$ cat config.mk
export PLATFORM = asap7
export DESIGN_NAME = reg_dest_tracker
export DESIGN_NICKNAME = d
export VERILOG_FILES = /design/src/rtl/reg_dest_tracker.sv
export SDC_FILE = /design/constraint.sdc
export NUM_CORES = 1
export LEC_CHECK = 0
export BUFFER_PORTS_ARGS = -buffer_cell BUFx2_ASAP7_75t_R
export CAP_MARGIN = 15
export CORE_MARGIN = 2
export CORE_UTILIZATION = 45
export CORNER = WC
export CTS_CLUSTER_SIZE = 8
export DETAILED_ROUTE_END_ITERATION = 10
export PLACE_DENSITY = 0.75
export SYNTH_ARGS = -nofsm -noshare
export SYNTH_HDL_FRONTEND = slang
export SYNTH_SLANG_ARGS = --single-unit
export TNS_END_PERCENT = 100
$ cat constraint.sdc
# times in ps, capacitances in fF
create_clock -name clk -period 837 [get_ports clk]
set_clock_uncertainty 15 [all_clocks]
set_input_delay 83.7 -clock clk [delete_from_list [all_inputs] [get_ports clk]]
set_output_delay 83.7 -clock clk [all_outputs]
set_load 5 [all_outputs]
$ cat src/rtl/reg_dest_tracker.sv
// Write-destination selector with a DEPTH-stage in-flight pipeline to write-back,
// a pending-write scoreboard and RAW hazard flags for the two decode operands.
module reg_dest_tracker #(
  parameter int ADDR_W = 5,
  parameter int DEPTH  = 3,
  parameter int RA_REG = 31,
  parameter int SP_REG = 29
) (
  input  logic                   clk,
  input  logic                   reset,
  input  logic                   advance,
  input  logic                   flush,
  input  logic                   issue_valid,
  input  logic                   issue_we,
  input  logic [1:0]             dest_sel,
  input  logic [ADDR_W-1:0]      rt_addr,
  input  logic [ADDR_W-1:0]      rd_addr,
  input  logic [ADDR_W-1:0]      src_a_addr,
  input  logic [ADDR_W-1:0]      src_b_addr,
  output logic [ADDR_W-1:0]      dest_addr,
  output logic                   wb_valid,
  output logic [ADDR_W-1:0]      wb_addr,
  output logic [2**ADDR_W-1:0]   pending,
  output logic                   hazard_a,
  output logic                   hazard_b
);

  localparam int NREG = 2**ADDR_W;
  localparam logic [ADDR_W-1:0] LP_RA = ADDR_W'(RA_REG);
  localparam logic [ADDR_W-1:0] LP_SP = ADDR_W'(SP_REG);

  typedef enum logic [1:0] {
    SEL_RT = 2'b00,
    SEL_RD = 2'b01,
    SEL_RA = 2'b10,
    SEL_SP = 2'b11
  } dest_sel_e;

  logic [DEPTH-1:0]  r_v;
  logic [ADDR_W-1:0] r_addr [DEPTH];
  logic [ADDR_W-1:0] w_dest_addr;
  logic              w_issue_live;
  logic [NREG-1:0]   w_pending;

  // NOTE: every always_comb output gets a default first so no path can infer a latch.
  always_comb begin
    w_dest_addr = rt_addr;
    case (dest_sel_e'(dest_sel))
      SEL_RT: w_dest_addr = rt_addr;
      SEL_RD: w_dest_addr = rd_addr;
      SEL_RA: w_dest_addr = LP_RA;
      SEL_SP: w_dest_addr = LP_SP;
      default: w_dest_addr = rt_addr;
    endcase
  end

  // Register 0 is hard-wired, so a write to it never becomes a live entry.
  assign w_issue_live = issue_valid & issue_we & (w_dest_addr != '0);

  // NOTE: state is updated with non-blocking assignments so every stage samples
  // its predecessor's pre-edge value; blocking here would collapse the shift.
  // The address array is small and its reset value is observable on wb_addr,
  // so it is cleared along with the valid bits rather than left unreset.
  always_ff @(posedge clk) begin
    if (reset) begin
      r_v <= '0;
      for (int k = 0; k < DEPTH; k++) r_addr[k] <= '0;
    end else if (flush) begin
      r_v <= '0;
    end else if (advance) begin
      for (int k = 1; k < DEPTH; k++) begin
        r_v[k]    <= r_v[k-1];
        r_addr[k] <= r_addr[k-1];
      end
      r_v[0]    <= w_issue_live;
      r_addr[0] <= w_dest_addr;
    end
  end

  // Duplicates simply OR together, so a bit drops only when its last copy retires.
  always_comb begin
    w_pending = '0;
    for (int k = 0; k < DEPTH; k++) begin
      if (r_v[k]) w_pending[r_addr[k]] = 1'b1;
    end
  end

  assign dest_addr = w_dest_addr;
  assign wb_valid  = r_v[DEPTH-1];
  assign wb_addr   = r_addr[DEPTH-1];
  assign pending   = w_pending;
  assign hazard_a  = w_pending[src_a_addr];
  assign hazard_b  = w_pending[src_b_addr];

endmodule

$ cat asap7_excerpts/config.mk
# From asap7/config.mk (excerpt)
# The design's config.mk overrides what is set with ?=.
export DONT_USE_CELLS          = *x1p*_ASAP7* *xp*_ASAP7*
export DONT_USE_CELLS          += SDF* ICG*
export MIN_ROUTING_LAYER       ?= M2
export MIN_CLK_ROUTING_LAYER   ?= M4
export MAX_ROUTING_LAYER       ?= M7
$ cat asap7_excerpts/tech.lef
# From asap7/lef/asap7_tech_1x_201209.lef (excerpt)
LAYER M2
  TYPE ROUTING ;
  DIRECTION HORIZONTAL ;
  WIDTH 0.018 ;
  PITCH 0.045 0.036 ;
END M2
LAYER M3
  TYPE ROUTING ;
  DIRECTION VERTICAL ;
  PITCH 0.036 ;
  WIDTH 0.018 ;
END M3
LAYER M4
  TYPE ROUTING ;
  DIRECTION HORIZONTAL ;
  PITCH 0.048 ;
  WIDTH 0.024 ;
END M4
LAYER M5
  TYPE ROUTING ;
  DIRECTION VERTICAL ;
  PITCH 0.048 ;
  WIDTH 0.024 ;
END M5
LAYER M6
  TYPE ROUTING ;
  DIRECTION HORIZONTAL ;
  PITCH 0.064 ;
  WIDTH 0.032 ;
END M6
LAYER M7
  TYPE ROUTING ;
  DIRECTION VERTICAL ;
  PITCH 0.064 ;
  WIDTH 0.032 ;
  TYPE ROUTING ;
  DIRECTION VERTICAL ;
END M7
# From asap7/lef/asap7sc7p5t_28_R_1x_220121a.lef (excerpt)
SITE asap7sc7p5t
  CLASS CORE ;
  SIZE 0.054 BY 0.270 ;
END asap7sc7p5t
$ cat asap7_excerpts/setRC.tcl
# From asap7/setRC.tcl (excerpt)
# Resistance in kohm and capacitance in fF, per um of wire. Final timing uses extracted values instead.
set_layer_rc -layer M2 -resistance 4.62311E-02 -capacitance 1.84542E-01
set_layer_rc -layer M3 -resistance 3.63251E-02 -capacitance 1.53955E-01
set_layer_rc -layer M4 -resistance 2.03083E-02 -capacitance 1.89434E-01
set_layer_rc -layer M5 -resistance 1.93005E-02 -capacitance 1.71593E-01
set_layer_rc -layer M6 -resistance 1.18619E-02 -capacitance 1.76146E-01
set_layer_rc -layer M7 -resistance 1.25311E-02 -capacitance 1.47030E-01
set_wire_rc -signal -resistance 3.23151E-02 -capacitance 1.73323E-01
set_wire_rc -clock -resistance 5.13971E-02 -capacitance 1.44549E-01
$ cat asap7_excerpts/cells.lib
/* An excerpt, not the whole library; the values are those that the flow read. It holds, for a
   selection of cell families, the type with the most total area after synthesis of run 1. It also
   covers part of the worst setup path after layout of run 1. Some of that path's arcs have their
   delay table, with only the index points near the path's slews and loads. Where several tables fit
   an arc's edges, the slowest sets its delay; tables that set no delay on this path are left out.
   The other tables are samples, cut to their first index points. Units and nominal conditions, the
   same in each file, are given once. Other cells, attributes and tables are omitted. */
/* asap7/lib/NLDM/asap7sc7p5t_AO_RVT_SS_nldm_211120.lib.gz */
library (asap7sc7p5t_AO_RVT_SS_nldm_211120) {
  delay_model : table_lookup;
  capacitive_load_unit (1,ff);
  leakage_power_unit : "1pW";
  time_unit : "1ps";
  voltage_unit : "1V";
  input_threshold_pct_fall : 50;
  input_threshold_pct_rise : 50;
  nom_temperature : 100;
  nom_voltage : 0.63;
  output_threshold_pct_fall : 50;
  output_threshold_pct_rise : 50;
  slew_lower_threshold_pct_fall : 10;
  slew_lower_threshold_pct_rise : 10;
  slew_upper_threshold_pct_fall : 90;
  slew_upper_threshold_pct_rise : 90;
  operating_conditions (PVT_0P63V_100C) {
    process : 1;
    temperature : 100;
    voltage : 0.63;
  }
  lu_table_template (delay_template_7x7_x1) {
    variable_1 : input_net_transition;
    variable_2 : total_output_net_capacitance;
  }
  cell (AO31x2_ASAP7_75t_R) {
    area : 0.23328;
    pin (Y) {
      direction : output;
      function : "(A1 * A2 * A3) + (B)";
      max_capacitance : 92.16;
      timing () {
        related_pin : "B";
        timing_sense : positive_unate;
        timing_type : combinational;
        when : "(A1 * A2 * !A3)";
        cell_fall (delay_template_7x7_x1) {
          index_1 ("5, 10, 20");
          index_2 ("1.44, 2.88, 5.76");
          values ( \
            "29.2456, 33.9173, 41.8681", \
            "30.6393, 35.3106, 43.251", \
            "33.5773, 38.2375, 46.1895" \
          );
        }
      }
    }
    pin (A1) {
      direction : input;
      capacitance : 1.02485;
    }
    pin (A2) {
      direction : input;
      capacitance : 0.952211;
    }
    pin (A3) {
      direction : input;
      capacitance : 0.942882;
    }
    pin (B) {
      direction : input;
      capacitance : 0.85922;
    }
  }
}
/* asap7/lib/NLDM/asap7sc7p5t_INVBUF_RVT_SS_nldm_220122.lib.gz */
library (asap7sc7p5t_INVBUF_RVT_SS_nldm_211120) {
  lu_table_template (delay_template_7x7_x1) {
    variable_1 : input_net_transition;
    variable_2 : total_output_net_capacitance;
  }
  cell (BUFx2_ASAP7_75t_R) {
    area : 0.0729;
    pin (Y) {
      direction : output;
      function : "A";
      max_capacitance : 92.16;
      timing () {
        related_pin : "A";
        timing_sense : positive_unate;
        timing_type : combinational;
        cell_fall (delay_template_7x7_x1) {
          index_1 ("10, 20");
          index_2 ("1.44, 2.88, 5.76");
          values ( \
            "29.3422, 33.9744, 41.8852", \
            "32.9584, 37.607, 45.5072" \
          );
        }
      }
    }
    pin (A) {
      direction : input;
      capacitance : 0.5065;
    }
  }
}
/* asap7/lib/NLDM/asap7sc7p5t_OA_RVT_SS_nldm_211120.lib.gz */
library (asap7sc7p5t_OA_RVT_SS_nldm_211120) {
  lu_table_template (delay_template_7x7_x1) {
    variable_1 : input_net_transition;
    variable_2 : total_output_net_capacitance;
  }
  cell (OA211x2_ASAP7_75t_R) {
    area : 0.11664;
    leakage_power () {
      value : 2244.72;
    }
    pin (Y) {
      direction : output;
      function : "(A1 * B * C) + (A2 * B * C)";
      max_capacitance : 92.16;
      timing () {
        related_pin : "C";
        timing_sense : positive_unate;
        timing_type : combinational;
        when : "(A1 * A2 * B)";
        cell_fall (delay_template_7x7_x1) {
          index_1 ("10, 20, 40, 80");
          index_2 ("1.44, 2.88, 5.76");
          values ( \
            "56.8892, 63.1709, 73.0247", \
            "60.2558, 66.5479, 76.3532", \
            "67.6786, 73.9354, 83.786", \
            "82.7357, 88.9136, 98.7675" \
          );
        }
      }
    }
    pin (A1) {
      direction : input;
      capacitance : 0.452518;
    }
    pin (A2) {
      direction : input;
      capacitance : 0.481403;
    }
    pin (B) {
      direction : input;
      capacitance : 0.364942;
    }
    pin (C) {
      direction : input;
      capacitance : 0.375156;
    }
  }
}
/* asap7/lib/NLDM/asap7sc7p5t_SEQ_RVT_SS_nldm_220123.lib */
library (asap7sc7p5t_SEQ_RVT_SS_nldm_220123) {
  lu_table_template (delay_template_7x7) {
    variable_1 : input_net_transition;
    variable_2 : total_output_net_capacitance;
  }
  power_lut_template (passive_power_template_7x1) {
    variable_1 : input_transition_time;
  }
  cell (DFFHQNx1_ASAP7_75t_R) {
    area : 0.2916;
    leakage_power () {
      value : 3148.24;
    }
    pin (QN) {
      direction : output;
      function : "IQN";
      max_capacitance : 46.08;
      timing () {
        related_pin : "CLK";
        timing_sense : non_unate;
        timing_type : rising_edge;
        cell_rise (delay_template_7x7) {
          index_1 ("40, 80");
          index_2 ("5.76, 11.52");
          values ( \
            "122.435, 160.434", \
            "132.8, 170.79" \
          );
        }
      }
    }
    pin (CLK) {
      direction : input;
      capacitance : 0.446638;
      internal_power () {
        when : "(!D * !QN)";
        fall_power (passive_power_template_7x1) {
          index_1 ("5, 10, 20");
          values ( \
            "0.451302, 0.449199, 0.445102" \
          );
        }
      }
    }
    pin (D) {
      direction : input;
      capacitance : 0.524726;
    }
    ff (IQN,IQNN) {
      clocked_on : "CLK";
      next_state : "!D";
    }
  }
}
/* asap7/lib/NLDM/asap7sc7p5t_SIMPLE_RVT_SS_nldm_211120.lib.gz */
library (asap7sc7p5t_SIMPLE_RVT_SS_nldm_211120) {
  lu_table_template (delay_template_7x7_x1) {
    variable_1 : input_net_transition;
    variable_2 : total_output_net_capacitance;
  }
  power_lut_template (power_template_7x7_x1) {
    variable_1 : input_transition_time;
    variable_2 : total_output_net_capacitance;
  }
  cell (AND3x1_ASAP7_75t_R) {
    area : 0.08748;
    leakage_power () {
      value : 1507.8;
    }
    pin (Y) {
      direction : output;
      function : "(A * B * C)";
      max_capacitance : 46.08;
      internal_power () {
        related_pin : "C";
        rise_power (power_template_7x7_x1) {
          index_1 ("5, 10");
          index_2 ("0.72, 1.44");
          values ( \
            "0.080771, 0.0837725", \
            "0.0788434, 0.0817782" \
          );
        }
      }
    }
    pin (A) {
      direction : input;
      capacitance : 0.548668;
    }
    pin (B) {
      direction : input;
      capacitance : 0.511133;
    }
    pin (C) {
      direction : input;
      capacitance : 0.510343;
    }
  }
  cell (NOR3x1_ASAP7_75t_R) {
    area : 0.16038;
    pin (Y) {
      direction : output;
      function : "(!A * !B * !C)";
      max_capacitance : 46.08;
      timing () {
        related_pin : "C";
        timing_sense : negative_unate;
        timing_type : combinational;
        cell_fall (delay_template_7x7_x1) {
          index_1 ("160, 320");
          index_2 ("2.88, 5.76, 11.52");
          values ( \
            "76.3218, 96.8361, 129.54", \
            "107.354, 136.018, 179.993" \
          );
        }
      }
    }
    pin (A) {
      direction : input;
      capacitance : 1.23665;
    }
    pin (B) {
      direction : input;
      capacitance : 1.19875;
    }
    pin (C) {
      direction : input;
      capacitance : 1.15363;
    }
  }
  cell (OR4x1_ASAP7_75t_R) {
    area : 0.10206;
    pin (Y) {
      direction : output;
      function : "(A) + (B) + (C) + (D)";
      max_capacitance : 46.08;
      timing () {
        related_pin : "C";
        timing_sense : positive_unate;
        timing_type : combinational;
        cell_fall (delay_template_7x7_x1) {
          index_1 ("20, 40, 80");
          index_2 ("0.72, 1.44");
          values ( \
            "58.7006, 65.0076", \
            "62.1578, 68.4598", \
            "68.5641, 74.97" \
          );
        }
      }
    }
    pin (A) {
      direction : input;
      capacitance : 0.553988;
    }
    pin (B) {
      direction : input;
      capacitance : 0.50988;
    }
    pin (C) {
      direction : input;
      capacitance : 0.505853;
    }
    pin (D) {
      direction : input;
      capacitance : 0.524946;
    }
  }
}
; ---- Cells and area after synthesis of run 1, for the excerpt's cell types
[synth_cells_by_type]
columns = lib_cell, count, total_area_um2
row1 = DFFHQNx1, 18, 5.249
row2 = AND3x1, 41, 3.587
row3 = OA211x2, 22, 2.566
row4 = BUFx2, 31, 2.260
row5 = OR4x1, 13, 1.327
row6 = NOR3x1, 5, 0.802
row7 = AO31x2, 2, 0.467
row8 = types not in the excerpt (28), 256, 25.209
row9 = all cells, 388, 41.466

; ---- Cell delays on the worst setup path of the routed design of run 1
; With extracted wires. A load is pins plus wire; the timer also models wire resistance, so a delay can differ from the table's value at that load.
[layout_launch]
kind = register to output
launch_clk_at_ps = 65.7
[layout_arcs]
columns = lib_cell, arc, edges, wire_delay_in_ps, input_slew_ps, fanout, load_cap_fF, arc_delay_ps
row1 = DFFHQNx1, CLK -> QN, rise -> rise, 0.0, 47.6, 15, 9.99, 151.7
row2 = NOR3x1, C -> Y, rise -> fall, 0.6, 161.6, 8, 6.03, 98.4
row3 = AND4x1, D -> Y, fall -> fall, 1.2, 104.6, 3, 1.88, 55.9
row4 = OR4x1, C -> Y, fall -> fall, 0.1, 27.1, 1, 0.69, 59.7
row5 = OA211x2, C -> Y, fall -> fall, 0.1, 23.4, 1, 0.49, 57.4
row6 = OR5x1, D -> Y, fall -> fall, 0.0, 19.5, 1, 1.01, 75.4
row7 = AND3x1, B -> Y, fall -> fall, 0.1, 29.3, 1, 0.92, 30.7
row8 = AO31x2, B -> Y, fall -> fall, 0.1, 14.7, 1, 0.60, 29.3
row9 = BUFx2, A -> Y, fall -> fall, 0.1, 10.1, 1, 5.36, 40.5
[layout_capture]
t_arrival_ps = 667.5
t_required_ps = 738.3
slack_ps = 70.8

==> impl_summary.log, run 1 <==
INFO  metric maxSlewViolCount = 0
INFO  metric worst_slew_margin_rel = 32.05%
INFO  metric timing.critical_path.from_type = flop
INFO  metric initial_utilization = 47.53%
INFO  metric detailed_place_hpwl = 987.5 µm
INFO  metric criticalPathCategory = flop to output port
INFO  metric cts_buffer_depth = 2
INFO  metric worst-slew-pin-transition = 217.4 ps
INFO  metric clkTransAtPathRegs = 48 ps
INFO  metric rsz0062_at_grt = no
INFO  metric syn2layout_area_growth = 7.594%
INFO  metric status = complete, no violations
INFO  metric tritoncts_num_sinks = 18
INFO  metric hold_violations = 0
INFO  metric wl_m4 = 179 µm
INFO  metric hold_depth = 4
INFO  metric finish.net_count = 443
INFO  metric pin_count_of_the_biggest_net_entering_global_routing = 24
INFO  metric max_clock_freq = 1305 MHz
INFO  metric track_usage = 7.327%
INFO  metric detailed_place.area = 44.28 µm²
INFO  metric yosysSeqAreaShare = 12.66%
INFO  metric top_cell_types_by_occurrence_after_synthesis = AND3x1 (41), INVx1 (36), BUFx2 (31)
INFO  metric m3_wirelength = 545 µm
INFO  metric viasPerCell = 8.141
INFO  metric remaining_drc_errors = 0
INFO  metric drt-wirelength-per-cell = 2.471 µm
INFO  metric p_leak = 579.3 nW
INFO  metric cts_root_buffer = BUFx2
INFO  metric ys_ff_latch = 18
INFO  metric vdd.ir_drop.worst = 448.5 µV
INFO  metric cts_hold_repair.buffers = 0
INFO  metric ant_nets = 0
INFO  metric num_vias = 3924
INFO  metric worst-endpoint-required = 738 ps
INFO  metric end_kind = output port
INFO  metric crit_path_top_delay_cell = DFFHQNx1
INFO  metric synthesis.area = 41.47 µm²
INFO  metric top_level_ports = 73
INFO  metric design.die.area = 184.9 µm²
INFO  metric postLayoutCellArea = 44.61 µm²
INFO  metric yosys.area.top_type = DFFHQNx1
INFO  metric grt_pass1_vias = 3414
INFO  metric drt_pass1_iterations = 4
INFO  metric min_period = 766.2 ps
INFO  metric count_of_different_cell_masters_after_synthesis = 35
INFO  metric max-cap-violations = 0
INFO  metric post_cts_setup_buffer_count = 0
INFO  metric setup-violations-final = 0
INFO  metric timing.critical_path.cells = NOR3x1, AND4x1, OR4x1, OA211x2, OR5x1, AND3x1, AO31x2, BUFx2
INFO  metric htreeDepth = 1
INFO  metric drive_above_1_share = 37.68%
INFO  metric gp_routability_congestion = 0.6391
INFO  metric worst_hold_path_type = input port to flop
INFO  metric multi_input_area = 29.79 µm²
INFO  metric yosysWarningCount = 1
INFO  metric clk-insertion-delay-late = 66 ps
INFO  metric synthMostInstantiatedCell = AND3x1
INFO  metric r2r.worst_path.cells = 3
INFO  metric die_w = 13.60 µm
INFO  metric die_height = 13.60 µm
INFO  metric power_per_cell_area = 1168 mW/mm²
INFO  metric totalNegativeSetupSlack = 0 ps
INFO  metric grt.overflow.total = 0
INFO  metric delay_contributed_by_the_slowest_stage_of_the_critical_path = 152 ps
INFO  metric post_synthesis_cells = 388
INFO  metric detail_route.wirelength = 1.191 mm
INFO  metric placementRows = 34
INFO  metric tritoncts.num_buffers = 3
INFO  metric routedLengthm2 = 432 µm
INFO  metric drtIter0Drc = 173
INFO  metric flip_flop_and_latch_area = 5.249 µm²
INFO  metric n_antenna_cell = 0
INFO  metric ys_dominant_reg_cell = DFFHQNx1
INFO  metric min_to = r_v[0]
INFO  metric worstReg2RegStart = r_addr[0][3]
INFO  metric critical_path_arrival = 668 ps
INFO  metric crit_path_max_fanout = 15
INFO  metric grt_first_pass_wirelength = 1.780 mm
INFO  metric synth_top_cell_area_share = 12.66%
INFO  metric postSynth.asyncResetShare = 0%
INFO  metric r2r_slack = 511 ps
INFO  metric worstHoldStart = issue_valid
INFO  metric tritoncts = done
INFO  metric syn_area_per_cell = 0.1069 µm²
INFO  metric endpoint_of_the_worst_slack_reg_to_reg_timing_path = r_addr[0][3]
INFO  metric post-route-period-util = 91.54%
INFO  metric fillCellCount = 483
INFO  metric count_of_input_and_output_buffers = 72
INFO  metric yosys-top-cells-area = DFFHQNx1 (13%), AND3x1 (8.6%), OA211x2 (6.2%)
INFO  metric cts_repair_resize_count = 0
INFO  metric floorplan.core_area = 87.25 µm²
INFO  metric syn_nets = 416
-- placed cells by master, fill, tap and decap left out --
| master | n |
|---|---|
| INVx1 | 36 |
| AO22x1 | 2 |
| AND4x1 | 20 |
| AND5x1 | 14 |
| INVx2 | 5 |
| AO31x2 | 2 |
| OR3x1 | 18 |
| AOI22x1 | 4 |
| OR2x2 | 8 |
| OR3x2 | 1 |
| AND2x2 | 20 |
| DFFHQNx1 | 18 |
| AO221x1 | 14 |
| NOR3x2 | 1 |
| AOI21x1 | 3 |
| AOI221x1 | 8 |
| NOR3x1 | 5 |
| BUFx4f | 1 |
| OAI21x1 | 6 |
| OA211x2 | 22 |
| OA21x2 | 16 |
| AO32x1 | 3 |
| OAI22x1 | 2 |
| OR4x1 | 13 |
| AND3x1 | 41 |
| INVx3 | 2 |
| BUFx2 | 75 |
| OA22x2 | 1 |
| AO21x1 | 20 |
| NAND2x1 | 12 |
| OR5x1 | 7 |
| NOR2x2 | 2 |
| NOR2x1 | 12 |
-- final cells by class --
class / count / area share (%)
clock buffer: 4 / 0.7516
sequential: 18 / 11.76
inverter: 43 / 4.510
multi-input combinational: 277 / 66.76
timing repair buffer: 72 / 11.76
tap: 68 / 4.444
-- worst max path at each step --
stage / slack (ps) / cells past startpoint / endpoint / startpoint
2_1_floorplan: 254 / 8 / hazard_b / r_addr[0][10]
3_3_place_gp: 172 / 8 / hazard_a / r_addr[0][6]
3_5_place_dp: 164 / 8 / hazard_a / r_addr[0][6]
4_1_cts: 81 / 8 / hazard_a / r_addr[0][6]
5_1_grt: 59 / 8 / hazard_a / r_addr[0][6]
6_report: 71 / 8 / hazard_a / r_addr[0][6]
-- flip-flops by register name (all words and copies together) (netlist names) --
signal	cells
r_v	3
r_addr	15
-- cell families (layout without fill, tap and decap cells) --
logic type             count (synthesis)  in the layout  share of synthesized area, %
and+or+nand+nor                      174            174                         41.03
DFF                                   18             18                         12.66
AOI/OAI and AO/OA                    103            103                         30.80
buffers and inverters                 93            119                         15.51
-- routing by layer --
layer  track usage, %  part of all wire (%)  vias up
M1                  -                     -     1502
M2              17.00                    36     1994
M3              14.42                    46      391
M4              2.391                    15       37
M5              1.602                   2.8        0
M6                  0                     0        0
M7                  0                     0        -
-- through the flow --
stage	hold WS [ps]	worst slack [ps]	power (W)	util [%]	cells
final	41.79	70.80	0.00005212	51.14	482
after global routing	40.69	59.28	0.00005359	51.14	482
after CTS	41.41	80.51	0.00005195	51.14	482
after detailed placement	93.15	164.4	0.00004205	50.75	478
after global placement	91.36	171.9	0.00004188	50.75	478
after floorplan	81.83	253.7	0.00003897	-	388
-- report_power, final --
group | internal (W) | switching (W) | total, W
sequential | 0.0000209 | 0.00000235 | 0.0000233
clock | 0.00000457 | 0.00000611 | 0.0000107
combinational | 0.00000816 | 0.00000948 | 0.0000182
-- worst max-delay path, delay by kind of cell (launching register included) --
| kind | cells | cell delay [ps] |
|---|---|---|
| AND/OR/NAND/NOR | 5 | 320 |
| AO/OA/AOI/OAI | 2 | 87 |
| buffers and inverters | 1 | 41 |
| flip-flops | 1 | 152 |
No activity file was read; power rests on OpenSTA's default activity.
==> run 2, diff against run 1 <==
- BUFFER_PORTS_ARGS: -buffer_cell BUFx2_ASAP7_75t_R -> default
- CORE_MARGIN: 2 -> 1
- DONT_BUFFER_PORTS: default -> 1
- PLACE_DENSITY: 0.75 -> 0.68
==> impl_summary.log, run 2 (synthesis gave the netlist of run 1 again) <==
INFO  metric status = complete, no violations (unchanged)
INFO  metric hold_violations = 0 (unchanged)
INFO  metric delay_contributed_by_the_slowest_stage_of_the_critical_path = 157 ps (was 152 ps)
INFO  metric totalNegativeSetupSlack = 0 ps (unchanged)
INFO  metric vdd.ir_drop.worst = 444.2 µV (was 448.5 µV)
INFO  metric hold_depth = 2 (was 4)
INFO  metric remaining_drc_errors = 0 (unchanged)
INFO  metric worstReg2RegStart = r_addr[0][10] (was r_addr[0][3])
INFO  metric syn2layout_area_growth = -4.748% (was 7.594%)
INFO  metric detailed_place_hpwl = 911.2 µm (was 987.5 µm)
INFO  metric num_vias = 3690 (was 3924)
INFO  metric timing.critical_path.cells = INVx2, AND5x1, OR3x2, OR2x2, OA211x2, OR5x1, AO31x2 (was NOR3x1, AND4x1, OR4x1, OA211x2, OR5x1, AND3x1, AO31x2, BUFx2)
INFO  metric grt_first_pass_wirelength = 1.720 mm (was 1.780 mm)
INFO  metric worst_slew_margin_rel = 34.45% (was 32.05%)
INFO  metric cts_buffer_depth = 2 (unchanged)
INFO  metric initial_utilization = 45.91% (was 47.53%)
INFO  metric pin_count_of_the_biggest_net_entering_global_routing = 24 (unchanged)
INFO  metric crit_path_top_delay_cell = DFFHQNx1 (unchanged)
INFO  metric worst-slew-pin-transition = 209.8 ps (was 217.4 ps)
INFO  metric criticalPathCategory = flop to output port (unchanged)
INFO  metric post_cts_setup_buffer_count = 0 (unchanged)
INFO  metric die_height = 11.60 µm (was 13.60 µm)
INFO  metric fin_worst_hold_slack = 5.387 ps (was 41.79 ps)
INFO  metric viasPerCell = 8.935 (was 8.141)
INFO  metric p_leak = 464.0 nW (was 579.3 nW)
INFO  metric design_power_total = 0.00004809 W (was 0.00005212 W)
INFO  metric count_of_input_and_output_buffers = 0 (was 72)
INFO  metric tritoncts_num_sinks = 18 (unchanged)
INFO  metric drive_above_1_share = 24.78% (was 37.68%)
INFO  metric placementRows = 35 (was 34)
INFO  metric endpoint_of_the_worst_slack_reg_to_reg_timing_path = r_addr[0][10] (was r_addr[0][3])
INFO  metric design.die.area = 134.5 µm² (was 184.9 µm²)
INFO  metric maxSlewViolCount = 0 (unchanged)
INFO  metric drt-wirelength-per-cell = 2.734 µm (was 2.471 µm)
INFO  metric clkTransAtPathRegs = 48 ps (about the same)
INFO  metric critical_path_arrival = 661 ps (was 668 ps)
INFO  metric routedLengthm2 = 384 µm (was 432 µm)
INFO  metric drt_pass1_iterations = 4 (unchanged)
INFO  metric finish.net_count = 372 (was 443)
INFO  metric wl_m4 = 199 µm (was 179 µm)
INFO  metric clk-insertion-delay-late = 66 ps (about the same)
INFO  metric die_w = 11.60 µm (was 13.60 µm)
INFO  metric grt_pass1_vias = 3312 (was 3414)
INFO  metric detail_route.wirelength = 1.129 mm (was 1.191 mm)
INFO  metric final_cell_mix = AND3x1 (41), INVx1 (36), OA211x2 (22) (was BUFx2 (75), AND3x1 (41), INVx1 (36), OA211x2 (22))
INFO  metric post-route-period-util = 90.79% (was 91.54%)
INFO  metric power_per_cell_area = 1218 mW/mm² (was 1168 mW/mm²)
INFO  metric n_antenna_cell = 0 (unchanged)
INFO  metric r2r_slack = 473 ps (was 511 ps)
INFO  metric worst-endpoint-required = 738 ps (about the same)
INFO  metric worst-path-buf-inv = 1 (unchanged)
INFO  metric max-cap-violations = 0 (unchanged)
INFO  metric final_common_cell = AND3x1 (was BUFx2)
INFO  metric min_to = r_addr[0][6] (was r_v[0])
INFO  metric min_period = 759.9 ps (was 766.2 ps)
INFO  metric gp_routability_congestion = 0.6305 (was 0.6391)
INFO  metric grt.overflow.total = 0 (unchanged)
INFO  metric cts_hold_repair.buffers = 0 (unchanged)
INFO  metric setup-violations-final = 0 (unchanged)
INFO  metric fillCellCount = 489 (was 483)
INFO  metric registers.top_by_ff_count = r_addr (unchanged)
INFO  metric dp_slack = 163.0 ps (was 164.4 ps)
INFO  metric max_clock_freq = 1316 MHz (was 1305 MHz)
INFO  metric largestRegisters = r_addr x15, r_v x3 (unchanged)
INFO  metric tritoncts = done (unchanged)
INFO  metric tritoncts.num_buffers = 3 (unchanged)
INFO  metric largest_register_ff_count = 15 (unchanged)
INFO  metric r2r.worst_path.cells = 3 (unchanged)
INFO  metric final.setup.worst_slack = 77.10 ps (was 70.80 ps)
INFO  metric crit_path_max_fanout = 14 (was 15)
INFO  metric worstHoldStart = reset (was issue_valid)
INFO  metric rsz0062_at_grt = no (unchanged)
INFO  metric m3_wirelength = 516 µm (was 545 µm)
INFO  metric timing.critical_path.from_type = flop (unchanged)
INFO  metric htreeDepth = 1 (unchanged)
INFO  metric track_usage = 9.765% (was 7.327%)
INFO  metric ant_nets = 0 (unchanged)
INFO  metric critPathTopFamily = simple AND/OR/NAND/NOR gates (unchanged)
INFO  metric top_level_ports = 73 (unchanged)
INFO  metric cts_root_buffer = BUFx2 (unchanged)
INFO  metric drtIter0Drc = 97 (was 173)
INFO  metric worst_hold_path_type = input port to flop (unchanged)
INFO  metric cts_repair_resize_count = 0 (unchanged)
INFO  metric floorplan.core_area = 90.32 µm² (was 87.25 µm²)
INFO  metric end_kind = output port (unchanged)
## run 2: cell types whose count changed in the layout (fill, tap and decap cells not counted)
cell,previous run,this run
BUFx2,75,4
## run 2: layer usage
layer  track usage (%)  share of wire (%)
M6                   0                  0
M7                   0                  0
M3               19.07                 46
M2               22.48                 34
M4               4.227                 18
M5               1.745                2.5
## run 2: area by class of cell
type / instances / area, µm² / area share (%)
multi-input combinational: 277 / 29.79 / 75.42
sequential: 18 / 5.249 / 13.29
inverter: 43 / 2.012 / 5.094
timing repair buffer: 1 / 0.07290 / 0.1846
clock buffer: 4 / 0.3353 / 0.8490
tap: 70 / 2.041 / 5.168
## run 2: where the power goes
group | internal [W] | leakage [nW] | switching, W
clock network | 0.00000457 | 4.71 | 0.00000605
logic | 0.00000632 | 413 | 0.00000752
registers | 0.0000209 | 46.7 | 0.00000232
total | 0.0000317 | 464 | 0.0000159
## run 2: worst max-delay path by stage
| stage | start | to | depth (start not counted) | slack, ps |
|---|---|---|---|---|
| after global placement | r_addr[0][12] | hazard_b | 7 | 172 |
| after CTS | r_addr[0][12] | hazard_b | 7 | 80 |
| after floorplan | r_addr[0][10] | hazard_b | 8 | 254 |
| after global routing | r_addr[0][12] | hazard_b | 7 | 60 |
| after detailed placement | r_addr[0][12] | hazard_b | 7 | 163 |
| final | r_addr[0][12] | hazard_b | 7 | 77 |
## run 2: stage by stage
stage | util, % | cells | instance area [µm²]
after global placement | 43.36 | 409 | 39.16
after floorplan | - | 388 | 41.47
final | 43.73 | 413 | 39.50
after global routing | 43.73 | 413 | 39.50
after detailed placement | 43.36 | 409 | 39.16
after CTS | 43.73 | 413 | 39.50
==> run 3, diff against run 2 <==
- clock period: 837 -> 900 ps (I/O delays scaled with it)
==> impl_summary.log, run 3 (synthesis gave the netlist of run 1 again) <==
INFO  metric endpoint_of_the_worst_slack_reg_to_reg_timing_path = r_addr[0][10] (unchanged)
INFO  metric grt_pass1_vias = 3187 (was 3312)
INFO  metric n_antenna_cell = 0 (unchanged)
INFO  metric cts_repair_resize_count = 0 (unchanged)
INFO  metric beginning_of_the_critical_path = r_addr[0][12] (unchanged)
INFO  metric cts_buffer_depth = 2 (unchanged)
INFO  metric drt-wirelength-per-cell = 2.733 µm (was 2.734 µm)
INFO  metric count_of_input_and_output_buffers = 0 (unchanged)
INFO  metric remaining_drc_errors = 0 (unchanged)
INFO  metric min_period = 764.2 ps
INFO  metric grt_first_pass_wirelength = 1.696 mm (was 1.720 mm)
INFO  metric finish.net_count = 371 (was 372)
INFO  metric timing.critical_path.from_type = flop (unchanged)
INFO  metric clk-insertion-delay-late = 66 ps (about the same)
INFO  metric detail_route.wirelength = 1.126 mm (was 1.129 mm)
INFO  metric worst_slew_margin_rel = 33.80% (was 34.45%)
INFO  metric tritoncts.num_buffers = 3 (unchanged)
INFO  metric ant_nets = 0 (unchanged)
INFO  metric largestRegisters = r_addr x15, r_v x3 (unchanged)
INFO  metric routedLengthm2 = 360 µm (was 384 µm)
INFO  metric m3_wirelength = 513 µm (was 516 µm)
INFO  metric vdd.ir_drop.worst = 418.0 µV (was 444.2 µV)
INFO  metric critical_path_arrival = 659 ps (was 661 ps)
INFO  metric max-cap-violations = 0 (unchanged)
INFO  metric gp_routability_congestion = 0.6223 (was 0.6305)
INFO  metric max_clock_freq = 1309 MHz
INFO  metric worst_hold_path_type = input port to flop (unchanged)
INFO  metric crit_path_max_fanout = 14 (unchanged)
INFO  metric setup-violations-final = 0 (unchanged)
INFO  metric layout.core_utilization = 43.65% (was 43.73%)
INFO  metric maxSlewViolCount = 0 (unchanged)
INFO  metric criticalPathCategory = flop to output port (unchanged)
INFO  metric drt_pass1_iterations = 5 (was 4)
INFO  metric detailed_place_hpwl = 900.1 µm (was 911.2 µm)
INFO  metric grt.overflow.total = 0 (unchanged)
INFO  metric design_power_total = 0.00004480 W (was 0.00004809 W)
INFO  metric hold_violations = 0 (unchanged)
INFO  metric viasPerCell = 9.250 (was 8.935)
INFO  metric worstHoldStart = reset (unchanged)
INFO  metric largest_register_ff_count = 15 (unchanged)
INFO  metric initial_utilization = 45.91% (unchanged)
INFO  metric r2r_slack = 537 ps (was 473 ps)
INFO  metric htreeDepth = 1 (unchanged)
INFO  metric drtIter0Drc = 106 (was 97)
INFO  metric post_cts_setup_buffer_count = 0 (unchanged)
INFO  metric r2r.worst_path.cells = 3 (unchanged)
INFO  metric placementRows = 35 (unchanged)
INFO  metric worst_setup_path_endpoint = hazard_b (unchanged)
INFO  metric syn2layout_area_growth = -4.924% (was -4.748%)
INFO  metric cts_root_buffer = BUFx2 (unchanged)
INFO  metric tritoncts_num_sinks = 18 (unchanged)
INFO  metric design.die.area = 134.5 µm² (unchanged)
INFO  metric tritoncts = done (unchanged)
INFO  metric num_vias = 3811 (was 3690)
INFO  metric cts_hold_repair.buffers = 0 (unchanged)
INFO  metric top_level_ports = 73 (unchanged)
INFO  metric worst-endpoint-required = 795 ps (was 738 ps)
INFO  metric die_w = 11.60 µm (unchanged)
INFO  metric post-route-period-util = 84.91%
INFO  metric power_per_cell_area = 1136 mW/mm² (was 1218 mW/mm²)
INFO  metric status = complete, no violations (unchanged)
INFO  metric clkTransAtPathRegs = 47 ps (was 48 ps)
INFO  metric floorplan.core_area = 90.32 µm² (unchanged)
INFO  metric worst-slew-pin-transition = 211.8 ps (was 209.8 ps)
INFO  metric die_height = 11.60 µm (unchanged)
INFO  metric registers.top_by_ff_count = r_addr (unchanged)
INFO  metric p_leak = 462.6 nW (was 464.0 nW)
INFO  metric pin_count_of_the_biggest_net_entering_global_routing = 24 (unchanged)
INFO  metric end_kind = output port (unchanged)
INFO  metric drive_above_1_share = 24.56% (was 24.78%)
INFO  metric final_common_cell = AND3x1 (unchanged)
INFO  metric final_cell_mix = AND3x1 (41), INVx1 (36), OA211x2 (22) (unchanged)
INFO  metric rsz0062_at_grt = no (unchanged)
INFO  metric wl_m4 = 229 µm (was 199 µm)
INFO  metric totalNegativeSetupSlack = 0 ps (unchanged)
INFO  metric track_usage = 9.563% (was 9.765%)
INFO  metric fin_worst_hold_slack = 11.40 ps (was 5.387 ps)
INFO  metric worstReg2RegStart = r_addr[0][10] (unchanged)
run 3: power by group:
group	switching (W)	internal, W	leakage, nW	total (W)
combinational	0.00000691	0.00000585	411	0.0000132
clock	0.00000563	0.00000425	4.71	0.00000989
sequential	0.00000229	0.0000194	46.7	0.0000217
total	0.0000148	0.0000295	463	0.0000448
run 3: worst max-delay path, cell delays in order, from the launching register on:
cell and delay, ps:
DFFHQNx1 156, INVx2 78, AND5x1 62, OR3x2 72, OR2x2 44, OA211x2 55
OR5x1 76, AO31x2 47
run 3: how the worst min path moves through the flow:
| stage | endpoint | slack (ps) | cells after the start |
|---|---|---|---|
| 5_1_grt | r_addr[0][1] | 10 | 2 |
| 3_3_place_gp | r_addr[0][6] | 92 | 2 |
| 4_1_cts | r_addr[0][6] | 12 | 2 |
| 3_5_place_dp | r_addr[0][6] | 91 | 2 |
| 2_1_floorplan | r_v[0] | 82 | 2 |
| 6_report | r_addr[0][6] | 11 | 2 |
run 3: area by class of cell:
cell class	instances	area, µm²
Clock buffer	4	0.3353
Fill cell	465	50.90
Inverter	43	2.012
Multi-Input combinational cell	277	29.79
Sequential cell	18	5.249
Tap cell	70	2.041
run 3: per-stage QoR:
step / setup WS, ps / cell area, µm² / cells
final: 135.9 / 39.42 / 412
after global routing: 118.1 / 39.42 / 412
after CTS: 139.5 / 39.42 / 412
after detailed placement: 221.1 / 39.09 / 408
after global placement: 224.8 / 39.09 / 408
after floorplan: 310.4 / 41.47 / 388
run 3: metal layers:
layer / global-route usage, % / vias up / part of all wire [%]
M1: - / 1358 / -
M2: 22.62 / 1954 / 32
M3: 18.78 / 457 / 46
M4: 3.961 / 42 / 20
M5: 1.071 / 0 / 2.0
M6: 0 / 0 / 0
M7: 0 / - / 0
